[config.mk]
export PLATFORM = ihp-sg13g2
export DESIGN_NAME = alu_sequencer_flat
export DESIGN_NICKNAME = d
export VERILOG_FILES = /design/src/rtl/alu_seq_pkg.sv /design/src/rtl/alu_sequencer_if.sv /design/src/rtl/onehot_dec.sv /design/src/rtl/alu_sequencer.sv /design/src/flat_wrapper.sv
export SDC_FILE = /design/constraint.sdc
export NUM_CORES = 1
export LEC_CHECK = 0
export BUFFER_PORTS_ARGS = -buffer_cell sg13g2_buf_2
export CORE_MARGIN = 35
export CORE_UTILIZATION = 45
export CTS_BUF_LIST = sg13g2_buf_4 sg13g2_buf_8 sg13g2_buf_16
export DETAILED_ROUTE_END_ITERATION = 10
export GPL_TIMING_DRIVEN = 0
export PLACE_DENSITY_LB_ADDON = 0.2
export SETUP_SLACK_MARGIN = 0.1
export SYNTH_ARGS = -nofsm -noshare
export SYNTH_HDL_FRONTEND = slang
export SYNTH_SLANG_ARGS = --single-unit
[constraint.sdc]
create_clock -name clock -period 1.3 [get_ports clock]
set_input_delay 0.13 -clock clock [delete_from_list [all_inputs] [get_ports clock]]
set_output_delay 0.13 -clock clock [all_outputs]
set_load 0.005 [all_outputs]
[src/rtl/alu_seq_pkg.sv]
// Shared definitions for the ALU control sequencer: opcodes, states, IR field
// positions and the opcode-class decode.
package alu_seq_pkg;

   localparam logic [4:0] OP_ADD  = 5'd3;
   localparam logic [4:0] OP_SUB  = 5'd4;
   localparam logic [4:0] OP_AND  = 5'd5;
   localparam logic [4:0] OP_OR   = 5'd6;
   localparam logic [4:0] OP_SHR  = 5'd7;
   localparam logic [4:0] OP_SHRA = 5'd8;
   localparam logic [4:0] OP_SHL  = 5'd9;
   localparam logic [4:0] OP_ROR  = 5'd10;
   localparam logic [4:0] OP_ROL  = 5'd11;
   localparam logic [4:0] OP_MUL  = 5'd15;
   localparam logic [4:0] OP_DIV  = 5'd16;
   localparam logic [4:0] OP_NEG  = 5'd17;
   localparam logic [4:0] OP_NOT  = 5'd18;

   localparam int OP_MSB = 31;
   localparam int OP_LSB = 27;
   localparam int RA_MSB = 26;
   localparam int RA_LSB = 23;
   localparam int RB_MSB = 22;
   localparam int RB_LSB = 19;
   localparam int RC_MSB = 18;
   localparam int RC_LSB = 15;

   typedef enum logic [3:0] {
      S_IDLE, S_T0, S_T1, S_T2, S_T3, S_T4, S_T5, S_T6, S_FAULT
   } state_t;

   typedef enum logic [1:0] {
      CLS_ILLEGAL, CLS_BINARY, CLS_UNARY, CLS_LONG
   } op_class_t;

   function automatic op_class_t op_class(input logic [4:0] op);
      case (op)
         OP_ADD, OP_SUB, OP_AND, OP_OR, OP_SHR, OP_SHRA,
         OP_SHL, OP_ROR, OP_ROL:         return CLS_BINARY;
         OP_MUL, OP_DIV:                 return CLS_LONG;
         OP_NEG, OP_NOT:                 return CLS_UNARY;
         default:                        return CLS_ILLEGAL;
      endcase
   endfunction

endpackage

[src/rtl/alu_sequencer_if.sv]
// Handshake and datapath strobe bundle between the sequencer (slave) and the
// environment that feeds it instructions and consumes its strobes (master).
interface alu_sequencer_if #(parameter int NUM_REGS = 16);
   logic                start;
   logic                run_cont;
   logic [31:0]         mem_data;
   logic                mem_ready;
   logic                PCout, IncPC, MARin, memRead, MDRin, MDRout, IRin;
   logic                Yin, Zin, Zlowout, Zhighout, LOin, HIin;
   logic [NUM_REGS-1:0] R_in;
   logic [NUM_REGS-1:0] R_out;
   logic [4:0]          alu_op;
   logic                done;
   logic                fault;
   logic                busy;

   modport master (
      output start, run_cont, mem_data, mem_ready,
      input  PCout, IncPC, MARin, memRead, MDRin, MDRout, IRin,
             Yin, Zin, Zlowout, Zhighout, LOin, HIin,
             R_in, R_out, alu_op, done, fault, busy
   );

   modport slave (
      input  start, run_cont, mem_data, mem_ready,
      output PCout, IncPC, MARin, memRead, MDRin, MDRout, IRin,
             Yin, Zin, Zlowout, Zhighout, LOin, HIin,
             R_in, R_out, alu_op, done, fault, busy
   );
endinterface

[src/rtl/onehot_dec.sv]
// Index-to-one-hot decoder with enable; out-of-range indices decode to zero.
module onehot_dec #(
   parameter int N = 16,
   parameter int W = $clog2(N)
) (
   input  logic         en_i,
   input  logic [W-1:0] sel_i,
   output logic [N-1:0] dec_o
);

   always_comb begin
      dec_o = '0;
      if (en_i) dec_o = N'(1) << sel_i;
   end

endmodule

[src/rtl/alu_sequencer.sv]
// Hardwired fetch/execute control sequencer for register-to-register ALU
// instructions; all strobes are Moore except MDRin, which follows mem_ready in T1.
//
// state | meaning
// IDLE  | waiting for start, all outputs low
// T0    | PC to MAR, increment PC
// T1    | memory read, wait for mem_ready, latch instruction on exit
// T2    | MDR to IR, decode and legality check
// T3-T6 | execute steps, count depends on opcode class
// FAULT | illegal instruction, sticky until clear
module alu_sequencer
   import alu_seq_pkg::*;
#(
   parameter int NUM_REGS  = 16,
   parameter int REG_SEL_W = $clog2(NUM_REGS)
) (
   input  logic          clock,
   input  logic          clear,
   alu_sequencer_if.slave bus
);

   state_t      state_q, state_d;
   logic [31:0] ir_q, ir_d;

   logic [4:0]  op;
   logic [3:0]  ra, rb, rc;
   op_class_t   cls;
   logic        regs_bad;
   logic        final_step;
   logic        rin_en, rout_en;
   logic [3:0]  rin_field, rout_field;
   logic        unused_ir_bits;

   assign op  = ir_q[OP_MSB:OP_LSB];
   assign ra  = ir_q[RA_MSB:RA_LSB];
   assign rb  = ir_q[RB_MSB:RB_LSB];
   assign rc  = ir_q[RC_MSB:RC_LSB];
   assign cls = op_class(op);
   assign unused_ir_bits = ^ir_q[RC_LSB-1:0];

   function automatic logic oob(input logic [3:0] f);
      return 32'(f) >= 32'(NUM_REGS);
   endfunction

   // Only fields the instruction class actually uses are range-checked.
   always_comb begin
      regs_bad = 1'b0;
      case (cls)
         CLS_BINARY: regs_bad = oob(ra) || oob(rb) || oob(rc);
         CLS_UNARY,
         CLS_LONG:   regs_bad = oob(ra) || oob(rb);
         default:    regs_bad = 1'b0;
      endcase
   end

   always_ff @(posedge clock or posedge clear) begin
      if (clear) begin
         state_q <= S_IDLE;
         ir_q    <= '0;
      end else begin
         state_q <= state_d;
         ir_q    <= ir_d;
      end
   end

   always_comb begin
      state_d      = state_q;
      ir_d         = ir_q;
      final_step   = 1'b0;
      rin_en       = 1'b0;
      rout_en      = 1'b0;
      rin_field    = '0;
      rout_field   = '0;
      bus.PCout    = 1'b0;
      bus.IncPC    = 1'b0;
      bus.MARin    = 1'b0;
      bus.memRead  = 1'b0;
      bus.MDRin    = 1'b0;
      bus.MDRout   = 1'b0;
      bus.IRin     = 1'b0;
      bus.Yin      = 1'b0;
      bus.Zin      = 1'b0;
      bus.Zlowout  = 1'b0;
      bus.Zhighout = 1'b0;
      bus.LOin     = 1'b0;
      bus.HIin     = 1'b0;
      bus.alu_op   = '0;
      bus.done     = 1'b0;

      case (state_q)
         S_IDLE: if (bus.start) state_d = S_T0;
         S_T0: begin
            bus.PCout = 1'b1;
            bus.IncPC = 1'b1;
            bus.MARin = 1'b1;
            state_d   = S_T1;
         end
         S_T1: begin
            bus.memRead = 1'b1;
            bus.MDRin   = bus.mem_ready;
            if (bus.mem_ready) begin
               ir_d    = bus.mem_data;
               state_d = S_T2;
            end
         end
         S_T2: begin
            bus.MDRout = 1'b1;
            bus.IRin   = 1'b1;
            state_d    = (cls == CLS_ILLEGAL || regs_bad) ? S_FAULT : S_T3;
         end
         S_T3: begin
            rout_en = 1'b1;
            state_d = S_T4;
            if (cls == CLS_LONG) begin
               rout_field = ra;
               bus.Yin    = 1'b1;
            end else if (cls == CLS_UNARY) begin
               rout_field = rb;
               bus.Zin    = 1'b1;
               bus.alu_op = op;
            end else begin
               rout_field = rb;
               bus.Yin    = 1'b1;
            end
         end
         S_T4: begin
            state_d = S_T5;
            if (cls == CLS_UNARY) begin
               bus.Zlowout = 1'b1;
               rin_en      = 1'b1;
               rin_field   = ra;
               bus.done    = 1'b1;
               final_step  = 1'b1;
            end else begin
               rout_en    = 1'b1;
               rout_field = (cls == CLS_LONG) ? rb : rc;
               bus.Zin    = 1'b1;
               bus.alu_op = op;
            end
         end
         S_T5: begin
            bus.Zlowout = 1'b1;
            if (cls == CLS_LONG) begin
               bus.LOin = 1'b1;
               state_d  = S_T6;
            end else begin
               rin_en     = 1'b1;
               rin_field  = ra;
               bus.done   = 1'b1;
               final_step = 1'b1;
            end
         end
         S_T6: begin
            bus.Zhighout = 1'b1;
            bus.HIin     = 1'b1;
            bus.done     = 1'b1;
            final_step   = 1'b1;
         end
         S_FAULT: state_d = S_FAULT;
         default: state_d = S_IDLE;
      endcase

      if (final_step) state_d = bus.run_cont ? S_T0 : S_IDLE;
   end

   assign bus.fault = (state_q == S_FAULT);
   assign bus.busy  = (state_q != S_IDLE) && (state_q != S_FAULT);

   onehot_dec #(.N(NUM_REGS), .W(REG_SEL_W)) u_rin_dec (
      .en_i  (rin_en),
      .sel_i (rin_field[REG_SEL_W-1:0]),
      .dec_o (bus.R_in)
   );

   onehot_dec #(.N(NUM_REGS), .W(REG_SEL_W)) u_rout_dec (
      .en_i  (rout_en),
      .sel_i (rout_field[REG_SEL_W-1:0]),
      .dec_o (bus.R_out)
   );

endmodule

[src/flat_wrapper.sv]
// flat-port wrapper written by rule: the top's interface ports become plain ports
module alu_sequencer_flat import alu_seq_pkg::*;
#(
   parameter int NUM_REGS  = 16,
   parameter int REG_SEL_W = $clog2(NUM_REGS)
)
  (clock, clear, bus_start, bus_run_cont, bus_mem_data, bus_mem_ready, bus_PCout, bus_IncPC, bus_MARin, bus_memRead, bus_MDRin, bus_MDRout, bus_IRin, bus_Yin, bus_Zin, bus_Zlowout, bus_Zhighout, bus_LOin, bus_HIin, bus_R_in, bus_R_out, bus_alu_op, bus_done, bus_fault, bus_busy);
  alu_sequencer_if #(.NUM_REGS(NUM_REGS)) bus_i ();
  input  logic clock;
  input  logic clear;
  input wire logic [$bits(bus_i.start)-1:0] bus_start;
  input wire logic [$bits(bus_i.run_cont)-1:0] bus_run_cont;
  input wire logic [$bits(bus_i.mem_data)-1:0] bus_mem_data;
  input wire logic [$bits(bus_i.mem_ready)-1:0] bus_mem_ready;
  output wire logic [$bits(bus_i.PCout)-1:0] bus_PCout;
  output wire logic [$bits(bus_i.IncPC)-1:0] bus_IncPC;
  output wire logic [$bits(bus_i.MARin)-1:0] bus_MARin;
  output wire logic [$bits(bus_i.memRead)-1:0] bus_memRead;
  output wire logic [$bits(bus_i.MDRin)-1:0] bus_MDRin;
  output wire logic [$bits(bus_i.MDRout)-1:0] bus_MDRout;
  output wire logic [$bits(bus_i.IRin)-1:0] bus_IRin;
  output wire logic [$bits(bus_i.Yin)-1:0] bus_Yin;
  output wire logic [$bits(bus_i.Zin)-1:0] bus_Zin;
  output wire logic [$bits(bus_i.Zlowout)-1:0] bus_Zlowout;
  output wire logic [$bits(bus_i.Zhighout)-1:0] bus_Zhighout;
  output wire logic [$bits(bus_i.LOin)-1:0] bus_LOin;
  output wire logic [$bits(bus_i.HIin)-1:0] bus_HIin;
  output wire logic [$bits(bus_i.R_in)-1:0] bus_R_in;
  output wire logic [$bits(bus_i.R_out)-1:0] bus_R_out;
  output wire logic [$bits(bus_i.alu_op)-1:0] bus_alu_op;
  output wire logic [$bits(bus_i.done)-1:0] bus_done;
  output wire logic [$bits(bus_i.fault)-1:0] bus_fault;
  output wire logic [$bits(bus_i.busy)-1:0] bus_busy;
  assign bus_i.start = bus_start;
  assign bus_i.run_cont = bus_run_cont;
  assign bus_i.mem_data = bus_mem_data;
  assign bus_i.mem_ready = bus_mem_ready;
  assign bus_PCout = bus_i.PCout;
  assign bus_IncPC = bus_i.IncPC;
  assign bus_MARin = bus_i.MARin;
  assign bus_memRead = bus_i.memRead;
  assign bus_MDRin = bus_i.MDRin;
  assign bus_MDRout = bus_i.MDRout;
  assign bus_IRin = bus_i.IRin;
  assign bus_Yin = bus_i.Yin;
  assign bus_Zin = bus_i.Zin;
  assign bus_Zlowout = bus_i.Zlowout;
  assign bus_Zhighout = bus_i.Zhighout;
  assign bus_LOin = bus_i.LOin;
  assign bus_HIin = bus_i.HIin;
  assign bus_R_in = bus_i.R_in;
  assign bus_R_out = bus_i.R_out;
  assign bus_alu_op = bus_i.alu_op;
  assign bus_done = bus_i.done;
  assign bus_fault = bus_i.fault;
  assign bus_busy = bus_i.busy;
  alu_sequencer #(.NUM_REGS(NUM_REGS), .REG_SEL_W(REG_SEL_W)) u_core (.clock(clock), .clear(clear), .bus(bus_i));
endmodule
* After elaboration in Yosys (flattened, before gate mapping)
Memories as Yosys holds them, arrays and structs flattened. Cells that the tools add are included.
Storage, ports and cells: register bits 36, ROM bits 64, output and inout bits 53, logic and storage cells 64, memories 1
Operators by class: equal/unequal tests 15, shifts and indexed selects 2, multiplexer cells 38, reductions and logical operators 6
Memories:
- (name not given) | words 32, width 2, rd ports 1, clocked after Yosys merged registers in 0, write ports 0, RTL line alu_seq_pkg.sv:37 | case (op)
Operator list (number):
- $mux W4 | 10
- $pmux W4 S9 | 1
- $mux W16 | 2
- $shl A1 B4 Y16 const A | 2
- $eq A4 B3 Y1 const B | 4
- $pmux W4 S2 | 2
- $mux W5 | 3
- $mux W1 | 14
- $pmux W5 S2 | 1
- $eq A4 B2 Y1 const B | 2
- $pmux W1 S2 | 4
- $ne A3 B3 Y1 const B | 2
- $eq A2 B2 Y1 const B | 2
- $eq A4 B1 Y1 const B | 1
- $eq A4 B4 Y1 const B | 1
- $logic_not A4 Y1 | 1
- $ne A4 B4 Y1 const B | 1
- $reduce_and A4 Y1 | 1
- $reduce_bool A4 Y1 | 1
- $ne A3 B2 Y1 const B | 1
- $pmux W1 S3 | 1
- $logic_not A2 Y1 | 1
- $ne A2 B2 Y1 const B | 1
- $reduce_and A2 Y1 | 1
- $logic_and A1 B1 Y1 | 1

* Depth between registers and ports, before layout
Gate-level depths: netlist of the first run. An unclocked memory read counts as a cell.
depth after elaboration 7, mapped depth 8

* Cells and area by module
A second synthesis of the first run with hierarchy kept.
Second synthesis, totals: cells, all modules 182, area, all modules 2790.5 µm²
Modules (own cells, without submodules):
- alu_sequencer | instances 1, cells each 136, area an instance 2347.8 µm², seq. area each 1028.8 µm²
- onehot_dec | instances 2, cells each 23, area an instance 221.4 µm², seq. area each 0.0 µm²

* Worst setup path after synthesis of the first run
No wires, ideal clock.
kind register to output, start reg u_core.ir_q[29], end out bus_R_out[13], arrival 1180 ps, slack -10 ps, stages on the path, launching flop included 8, buffers on the path 1, cell sequence dfrbpq_1 > nand2b_2 > or4_1 > buf_4 > a221oi_1 > a21oi_2 > a221oi_1 > and2_1
Between the ends: word-level cells in the longest chain between the ends 7, elaborated cells between the ends (all ways) 11
RTL lines:
- from (decl) | RTL line alu_sequencer.sv:23 | logic [31:0] ir_q, ir_d;
- from (signal assigned) | RTL line alu_sequencer.sv:62 | ir_q <= ir_d;
- $mem_v2 Z32 W2 *
- $eq A2 B2 Y1 | RTL line alu_sequencer.sv:114, alu_sequencer.sv:136
- $mux W4 | RTL line alu_sequencer.sv:136 | rout_field = (cls == CLS_LONG) ? rb : rc;
- $mux W4 | RTL line alu_sequencer.sv:128 | if (cls == CLS_UNARY) begin
- $pmux W4 S2 | RTL line alu_sequencer.sv:90 | case (state_q)
- $shl A1 B4 Y16 | RTL line onehot_dec.sv:13 | if (en_i) dec_o = N'(1) << sel_i;
- $mux W16 * | RTL line onehot_dec.sv:13
- to (decl) | RTL line flat_wrapper.sv:29 | output wire logic [$bits(bus_i.R_out)-1:0] bus_R_out;
Every way passes the cells marked *; elsewhere a longest branch is shown, timed or not.

* Worst setup path after layout of the first run
start reg u_core.ir_q[30], end out bus_R_out[13]
Same word-level chain as after synthesis.

==> impl_metrics.env, run 1 <==
export IMPL_portBuffers=74
export IMPL_routabilityCongestion=0.540
export IMPL_synth_area_mm2=0.00312
export IMPL_grt_first_pass_wirelength_um=14300
export IMPL_violations="negative setup slack"
export IMPL_htree_levels=2
export IMPL_cts_buffer_depth=2
export IMPL_synth_comb_area_leader="simple AND/OR/NAND/NOR gates"
export IMPL_grt_usage=0.0543
export IMPL_dr_pass1_iters=4
export IMPL_clkSinkCount=21
export IMPL_grt_max_degree=9
export IMPL_finalCritPeriodShare=1.32
export IMPL_num_antenna_cells=0
export IMPL_multiInputGateArea_mm2=0.00198
export IMPL_yosys_area_top_type="dfrbpq_1"
export IMPL_ff2ff_setup_slack_ps=-30
export IMPL_final_area_mm2=0.00481
export IMPL_synth_compound_area_frac=0.140
export IMPL_synth_mux_area_frac=0.0937
export IMPL_ys_top_cells_by_count="and2_1, dfrbpq_1, nor2_1"
export IMPL_seq_area_mm2=0.00104
export IMPL_drtIter0Drc=130
export IMPL_synth_xor_area_frac=0.00931
export IMPL_cts_tree="built"
export IMPL_cts_hold_buf=0
export IMPL_drive_gt1_frac=0.428
export IMPL_numCtsBuffers=5
export IMPL_slew_headroom=0.903
export IMPL_gr_total_overflow=0
export IMPL_num_rows=21
export IMPL_first_global_vias=1934
export IMPL_routedWlPerCell_um=28.2
export IMPL_fin_skew_ps=8.27
export IMPL_dr_wl_metal3_um=4030
export IMPL_startpoint_type="flop"
export IMPL_max_freq_mhz=583
export IMPL_hpwlAfterDp_um=7690
export IMPL_syn_nets=259
export IMPL_ys_top_cells_by_area="dfrbpq_1, mux2_1, and2_1"
export IMPL_drv_slew=0
export IMPL_syn2layout_area_growth_pct=54.2
export IMPL_wl_metal2_um=6090
export IMPL_fin_hold_ws_ps=98.1
export IMPL_power_total_mw=4.08
export IMPL_syn_avg_cell_area_um2=14.0
export IMPL_min_period_ps=1710
export IMPL_power_leakage_nw=155
export IMPL_synth_ff_type="dfrbpq_1"
export IMPL_synth_top_cell_area_share=0.330
export IMPL_finalNetCount=403
export IMPL_cts_root_buffer="buf_4"
export IMPL_placed_cell_area_mm2=0.00387
export IMPL_worstPathArrival_ps=1580
export IMPL_wl_um=10400
export IMPL_synth_cells=222
export IMPL_synth_warnings=1
export IMPL_ir_worst_vdd_mv=7.70
export IMPL_critPathMaxFanout=5
export IMPL_worst_slack_ps=-414
export IMPL_hp_class="in2reg"
export IMPL_drcViolationCount=0
export IMPL_initial_core_util=0.473
export IMPL_synth_cell_types=36
export IMPL_power_density_mw_per_mm2=848
export IMPL_drv_cap=0
export IMPL_clock_latency_ps=190
export IMPL_dieWidth_um=153
export IMPL_nFillCells=302
export IMPL_outcome="complete, but fails checks"
export IMPL_rsz0062_at_grt="true"
export IMPL_setup_viol=39
export IMPL_vias=2075
export IMPL_via_per_inst=5.65
export IMPL_pin_count=90
export IMPL_tightest_slew_ps=242
export IMPL_antenna_found_initial=0
export IMPL_die_y_um=153
export IMPL_ys_seq_elements=21
export IMPL_die_area_mm2=0.0235
export IMPL_worstSetupPathType="reg2out"
export IMPL_endpoint_kind="output pin"
export IMPL_cp_data_required_time_ps=1170
export IMPL_synth_seq_area_share=0.330
export IMPL_clk_pin_slew_worst_paths_ps=40
export IMPL_ant_nets=0
export IMPL_fp_coreArea_mm2=0.00659
export IMPL_taps=0
export IMPL_synthSimpleGateAreaFrac=0.352
export IMPL_drv_fanout=0
export IMPL_report_final_hold_viol_count=0
export IMPL_wl_metal4_um=237
## through the flow
step                      setup TNS, ps  std cells   util  setup WS [ps]
final                            -11050        367  0.729           -414
after global routing             -14230        367  0.729           -535
after CTS                         -9430        356  0.694           -352
after detailed placement         -12520        305  0.587           -341
after global placement            -5650        296  0.577           -197
after floorplan                       0        222      -           29.8
## area by class of cell
type,instances,share of cell area
Buffer,16,0.0521
Clock buffer,5,0.0151
Clock inverter,3,0.00340
Inverter,9,0.0113
Multi-Input combinational cell,176,0.411
Sequential cell,21,0.216
Timing Repair Buffer,137,0.290
## sequential cells by signal, indices dropped and copies added (netlist names)
name            count
u_core.ir_q        17
u_core.state_q      4
## cell families after synthesis
| group | Yosys count |
|---|---|
| multiplexers | 16 |
| AND/OR/NAND/NOR | 117 |
| AO/OA/AOI/OAI | 41 |
| XOR/XNOR | 2 |
| buffers and inverters | 25 |
| flip-flops | 21 |
## timing repair
action / CTS / global route
hold endpoints to repair: 0 / 0
pin swaps: 32 / 25
setup endpoints to repair: 62 / 54
setup buffers: 43 / 11
resized for setup: 46 / 24
## where the power goes
group	switching (mW)	internal, mW
Combinational	0.978	1.25
Clock	0.152	0.149
Sequential	0.229	1.32
Total	1.36	2.72
## cell usage in the layout (no fill, tap or decap), types with 4 or more instances in the layout
cell and n:
buf_2 90, buf_1 42, and2_1 21, o21ai_1 18, nor2_1 17, mux2_1 15, dfrbpq_1 15, buf_8 14
nand2_1 12, inv_1 11, buf_4 9, nor2b_1 7, nand2b_1 6, nor2_2 6, a21oi_1 6, nor4_2 6
a221oi_1 6, dfrbpq_2 6, or2_1 5, nand3_1 5, nor3_1 4, a21o_1 4, nor3_2 4, a21oi_2 4
and3_1 4
## worst max-delay path, cell delays in order (launching register included)
cell	delay, ps
dfrbpq_2	200
buf_8	80
buf_16	70
or4_1	220
buf_8	100
a21oi_1	110
a22oi_1	140
a221oi_1	180
buf_2	130
and2_1	90
buf_2	80
## routing by layer
| metal | vias up | global-route usage | share of wire |
|---|---|---|---|
| Metal2 | 944 | 0.145 | 0.59 |
| Metal4 | 0 | 0 | 0.023 |
| Metal5 | - | 0 | 0 |
| Metal3 | 56 | 0.0794 | 0.39 |
| Metal1 | 1075 | - | - |
## worst paths after layout
check / cells after the start / from / end
worst max-delay path: 10 / u_core.ir_q[30] / bus_R_out[13]
worst min-delay path: 3 / bus_mem_data[17] / u_core.ir_q[17]
max in group asynchronous: 4 / clear / u_core.ir_q[15]
worst max register to register: 11 / u_core.ir_q[30] / u_core.state_q[0]
min in group asynchronous: 2 / clear / u_core.state_q[1]
worst min register to register: 1 / u_core.ir_q[16] / u_core.ir_q[16]
(Power assumes the default switching activity.)
==> inputs of run 2 (changes only) <==
==> constraint.sdc (replaced) <==
create_clock -name clock -period 1.3 [get_ports clock]
set_input_delay 0.13 -clock clock [delete_from_list [all_inputs] [get_ports clock]]
set_output_delay 0.13 -clock clock [all_outputs]
set_load 0.01 [all_outputs]
==> run 2 against run 1 <==
Effect of this change: the run still ends with negative setup slack unresolved; sequential share of layout area rose by 0.44 points; final cell count is the same; routed wire length increased by 1.1%; via count grew 1.6%; die area unchanged; combinational power decreased by 4%; final area fell by 1.8%.
==> impl_metrics.env, run 2 (synthesized netlist as in run 1, its figures left out) <==
export IMPL_outcome="complete, but fails checks"
export IMPL_violations="negative setup slack"
export IMPL_num_antenna_cells=0
export IMPL_worstReg2RegStart="u_core.state_q[0]"
export IMPL_tightest_slew_ps=266
export IMPL_num_rows=21
export IMPL_worstPathArrival_ps=1570
export IMPL_ant_nets=0
export IMPL_wl_um=10500
export IMPL_slew_headroom=0.894
export IMPL_fin_skew_ps=7.49
export IMPL_dieWidth_um=153
export IMPL_setup_viol=39
export IMPL_finalCritPeriodShare=1.31
export IMPL_routabilityCongestion=0.543
export IMPL_die_area_mm2=0.0235
export IMPL_cp_data_required_time_ps=1170
export IMPL_initial_core_util=0.473
export IMPL_ff2ff_path_depth=11
export IMPL_clk_pin_slew_worst_paths_ps=40
export IMPL_drcViolationCount=0
export IMPL_fp_coreArea_mm2=0.00659
export IMPL_startpoint_type="flop"
export IMPL_final_area_mm2=0.00472
export IMPL_portBuffers=74
export IMPL_power_leakage_nw=155
export IMPL_startpoint="u_core.ir_q[29]"
export IMPL_placed_cell_area_mm2=0.00387
export IMPL_hpwlAfterDp_um=7720
export IMPL_max_freq_mhz=587
export IMPL_grt_usage=0.0550
export IMPL_mostFrequentLayoutCell="buf_2"
export IMPL_drtIter0Drc=188
export IMPL_hp_class="in2reg"
export IMPL_report_final_hold_viol_count=0
export IMPL_routedWlPerCell_um=28.5
export IMPL_vias=2109
export IMPL_first_global_vias=1969
export IMPL_mostFrequentLayoutCells="buf_2, buf_1, and2_1"
export IMPL_die_y_um=153
export IMPL_antenna_found_initial=0
export IMPL_via_per_inst=5.75
export IMPL_largest_reg_flops=17
export IMPL_rsz0062_at_grt="true"
export IMPL_endpoint_kind="output pin"
export IMPL_numCtsBuffers=5
export IMPL_gr_total_overflow=0
export IMPL_clock_latency_ps=190
export IMPL_worstSetupPathType="reg2out"
export IMPL_syn2layout_area_growth_pct=51.4
export IMPL_cts_root_buffer="buf_4"
export IMPL_critPathMaxFanout=7
export IMPL_clkSinkCount=21
export IMPL_dr_pass1_iters=4
export IMPL_drv_fanout=0
export IMPL_power_density_mw_per_mm2=843
export IMPL_drv_slew=0
export IMPL_htree_levels=2
export IMPL_power_total_mw=3.98
export IMPL_endpoint="bus_R_out[0]"
export IMPL_cts_tree="built"
export IMPL_grt_max_degree=9
export IMPL_regMostFlops="u_core.ir_q"
export IMPL_ff2ff_setup_slack_ps=-70
export IMPL_grt_first_pass_wirelength_um=14500
export IMPL_drive_gt1_frac=0.420
export IMPL_cts_hold_buf=0
export IMPL_min_period_ps=1700
export IMPL_r2r_end="u_core.state_q[0]"
export IMPL_finalNetCount=403
export IMPL_ir_worst_vdd_mv=10.3
export IMPL_pin_count=90
export IMPL_cts_buffer_depth=2
export IMPL_taps=0
export IMPL_drv_cap=0
export IMPL_worst_slack_ps=-405
export IMPL_largest_registers="u_core.ir_q (17), u_core.state_q (4)"
-- run 2: per-layer routing --
metal / global-route usage / wire length [µm] / vias to the layer above
Metal2: 0.144 / 5730 / 951
Metal4: 0 / 498 / 2
Metal5: 0 / 36 / -
Metal3: 0.0825 / 4200 / 81
Metal1: - / - / 1075
-- run 2: critical path, cell delays in order (launching register included) --
cell and delay [ps]:
dfrbpq_2 200, nor2b_2 130, nand4_1 130, buf_4 120, buf_8 80, and3_1 90
buf_8 80, a22oi_1 150, and3_2 200, and3_1 120, buf_2 90
-- run 2: worst min-delay path by stage --
stage	startpoint	end	slack [ps]	cells past startpoint
global route	bus_mem_data[26]	u_core.ir_q[26]	100	3
floorplan	bus_mem_data[17]	u_core.ir_q[17]	230	2
global placement	u_core.state_q[3]	u_core.state_q[1]	290	1
finish	bus_mem_data[24]	u_core.ir_q[24]	100	3
detailed placement	u_core.state_q[3]	u_core.state_q[1]	290	1
CTS	bus_mem_data[24]	u_core.ir_q[24]	100	3
-- run 2: power by group --
group	internal [mW]	total, mW	switching [mW]
logic	1.15	2.14	0.990
clock network	0.149	0.295	0.147
registers	1.32	1.54	0.222
-- run 2: cell type report --
class | count | area (µm²)
Multi-Input combinational cell | 176 | 1950
Clock buffer | 5 | 72.6
Fill cell | 322 | 1870
Buffer | 16 | 256
Clock inverter | 3 | 16.3
Inverter | 9 | 56.2
Sequential cell | 21 | 1040
Timing Repair Buffer | 137 | 1320
-- run 2: timing repair --
action | in CTS | in global routing
resized for setup | 41 | 19
pin swaps | 31 | 18
setup endpoints to repair | 62 | 55
setup buffers | 38 | 16
-- run 2: stage by stage --
step / hold WS, ps / setup slack (ps) / setup TNS, ps / std cells / utilization
CTS: 101 / -366 / -9400 / 351 / 0.677
floorplan: 226 / 14.0 / 0 / 222 / -
global placement: 286 / -212 / -5600 / 296 / 0.577
global route: 103 / -522 / -14630 / 367 / 0.716
finish: 105 / -405 / -10930 / 367 / 0.716
detailed placement: 290 / -346 / -12860 / 305 / 0.587
==> inputs of run 3 (changes only) <==
- CORE_UTILIZATION: 45 -> 49
- clock period: 1.3 -> 1.9 ns (I/O delays scaled with it)
==> run 3 against run 2 <==
Effect of this change: register-to-register slack gained 390 ps; critical path depth unchanged; largest power group unchanged; combinational power decreased by 43%; final area down 8.7%; first-iteration DRC count fell by 43%; the flow now finishes without violations; sequential power down 32%; sequential share of layout area grew 2.0 points; clock power shrank 28%; core utilization is essentially flat; global-route usage down 0.17 points; flip-flop and latch count unchanged.
==> impl_metrics.env, run 3 (synthesized netlist as in run 1, its figures left out) <==
export IMPL_outcome="finished, final reports clean"
export IMPL_finalSetupTns_ps=0
export IMPL_largest_registers="u_core.ir_q (17), u_core.state_q (4)"
export IMPL_ant_nets=0
export IMPL_max_freq_mhz=559
export IMPL_grt_first_pass_wirelength_um=13100
export IMPL_worstPathArrival_ps=1600
export IMPL_clock_latency_ps=190
export IMPL_ff2ff_path_depth=8
export IMPL_mostFrequentLayoutCells="buf_2, buf_1, and2_1"
export IMPL_p_clk_frac=0.085
export IMPL_internal_power_mw=1.63
export IMPL_regMostFlops="u_core.ir_q"
export IMPL_pin_count=90
export IMPL_fp_coreArea_mm2=0.00602
export IMPL_min_path_cells=3
export IMPL_wl_um=9710
export IMPL_clk_pin_slew_worst_paths_ps=50
export IMPL_grt_usage=0.0532
export IMPL_die_area_mm2=0.0224
export IMPL_cts_hold_buf=0
export IMPL_drv_fanout=0
export IMPL_cts_root_buffer="buf_4"
export IMPL_worstReg2RegStart="u_core.state_q[1]"
export IMPL_clkSinkCount=21
export IMPL_endpoint_kind="output pin"
export IMPL_report_final_hold_viol_count=0
export IMPL_pwr_share_comb=0.494
export IMPL_worst_slack_ps=112
export IMPL_drv_slew=0
export IMPL_slew_headroom=0.891
export IMPL_wl_metal2_um=5200
export IMPL_ir_worst_vdd_mv=7.40
export IMPL_dieWidth_um=150
export IMPL_taps=0
export IMPL_p_switching_mw=0.851
export IMPL_min_period_ps=1790
export IMPL_vias=2013
export IMPL_startpoint="u_core.ir_q[30]"
export IMPL_first_global_vias=1867
export IMPL_hpwlAfterDp_um=7740
export IMPL_tightest_slew_ps=273
export IMPL_fin_skew_ps=3.56
export IMPL_htree_levels=2
export IMPL_grt_max_degree=9
export IMPL_dp_slack_ps=158
export IMPL_portBuffers=74
export IMPL_ff2ff_setup_slack_ps=320
export IMPL_via_per_inst=5.82
export IMPL_largest_reg_flops=17
export IMPL_hp_class="in2reg"
export IMPL_cts_tree="built"
export IMPL_placed_cell_area_mm2=0.00385
export IMPL_power_density_mw_per_mm2=577
export IMPL_antenna_found_initial=0
export IMPL_startpoint_type="flop"
export IMPL_final_area_mm2=0.00431
export IMPL_drtIter0Drc=108
export IMPL_power_total_mw=2.49
export IMPL_num_rows=20
export IMPL_cts_buffer_depth=2
export IMPL_num_antenna_cells=0
export IMPL_cp_data_required_time_ps=1710
export IMPL_r2r_end="u_core.ir_q[29]"
export IMPL_mostFrequentLayoutCell="buf_2"
export IMPL_endpoint="bus_R_out[15]"
export IMPL_wl_metal4_um=332
export IMPL_finalNetCount=382
export IMPL_swShare=0.342
export IMPL_drcViolationCount=0
export IMPL_syn2layout_area_growth_pct=38.3
export IMPL_numCtsBuffers=5
export IMPL_sequentialPowerShare=0.421
export IMPL_routabilityCongestion=0.541
export IMPL_worstSetupPathType="reg2out"
export IMPL_power_leakage_nw=138
export IMPL_drive_gt1_frac=0.353
export IMPL_drv_cap=0
export IMPL_rsz0062_at_grt="true"
export IMPL_initial_core_util=0.517
export IMPL_critPathMaxFanout=6
export IMPL_dr_wl_metal3_um=4150
export IMPL_die_y_um=150
export IMPL_gr_total_overflow=0
export IMPL_finalCritPeriodShare=0.941
export IMPL_dr_pass1_iters=4
export IMPL_routedWlPerCell_um=28.0
export IMPL_setup_viol=0
==> run 3: cell types whose count changed in the layout (fill, tap and decap cells not counted), sizes merged <==
cell  before  now
buf      158  137
==> run 3: metal layers <==
metal | global-route usage | part of all wire | up-vias
Metal5 | 0 | 0.0025 | -
Metal4 | 0 | 0.034 | 4
Metal3 | 0.0858 | 0.43 | 58
Metal2 | 0.132 | 0.54 | 922
Metal1 | - | - | 1029
==> run 3: metrics by stage <==
step,utilization,hold WS [ps],cells
floorplan,-,286,222
global placement,0.629,325,296
detailed placement,0.640,329,305
CTS,0.666,152,319
global route,0.716,156,346
finish,0.716,158,346
==> run 3: final cells by class <==
cell class                      instances  area, µm²
Clock buffer                            5       72.6
Timing Repair Buffer                  116       1050
Multi-Input combinational cell        176       1870
Clock inverter                          3       16.3
Inverter                                9       49.0
Fill cell                             299       1710
Sequential cell                        21       1040
Buffer                                 16        223
==> run 3: power groups by stage <==
stage	clock network (mW)	registers [mW]	logic [mW]
floorplan	0	0.990	0.762
global placement	0	1.03	0.989
detailed placement	0	1.04	1.04
CTS	0.211	1.04	1.06
global route	0.226	1.07	1.32
finish	0.211	1.05	1.23
==> run 3: what timing repair did <==
item / in CTS / in global routing
gates resized for setup: 6 / 13
setup buffers: 6 / 27
setup endpoints to repair: 28 / 32
pin swaps: 9 / 18
==> run 3: how the worst min path moves through the flow <==
stage / slack, ps / endpoint / start
after CTS: 150 / u_core.ir_q[17] / bus_mem_data[17]
after global routing: 160 / u_core.ir_q[26] / bus_mem_data[26]
after global placement: 330 / u_core.state_q[1] / u_core.state_q[3]
final: 160 / u_core.ir_q[17] / bus_mem_data[17]
after floorplan: 290 / u_core.ir_q[17] / bus_mem_data[17]
after detailed placement: 330 / u_core.state_q[1] / u_core.state_q[3]
==> run 3: critical path: stages (launching register included) <==
cell and delay, ps:
dfrbpq_2 200, buf_8 80, buf_16 70, or4_1 220, buf_8 90, a221oi_1 200, a21oi_2 80, a221oi_1 170
buf_2 120, and2_1 90, buf_2 80
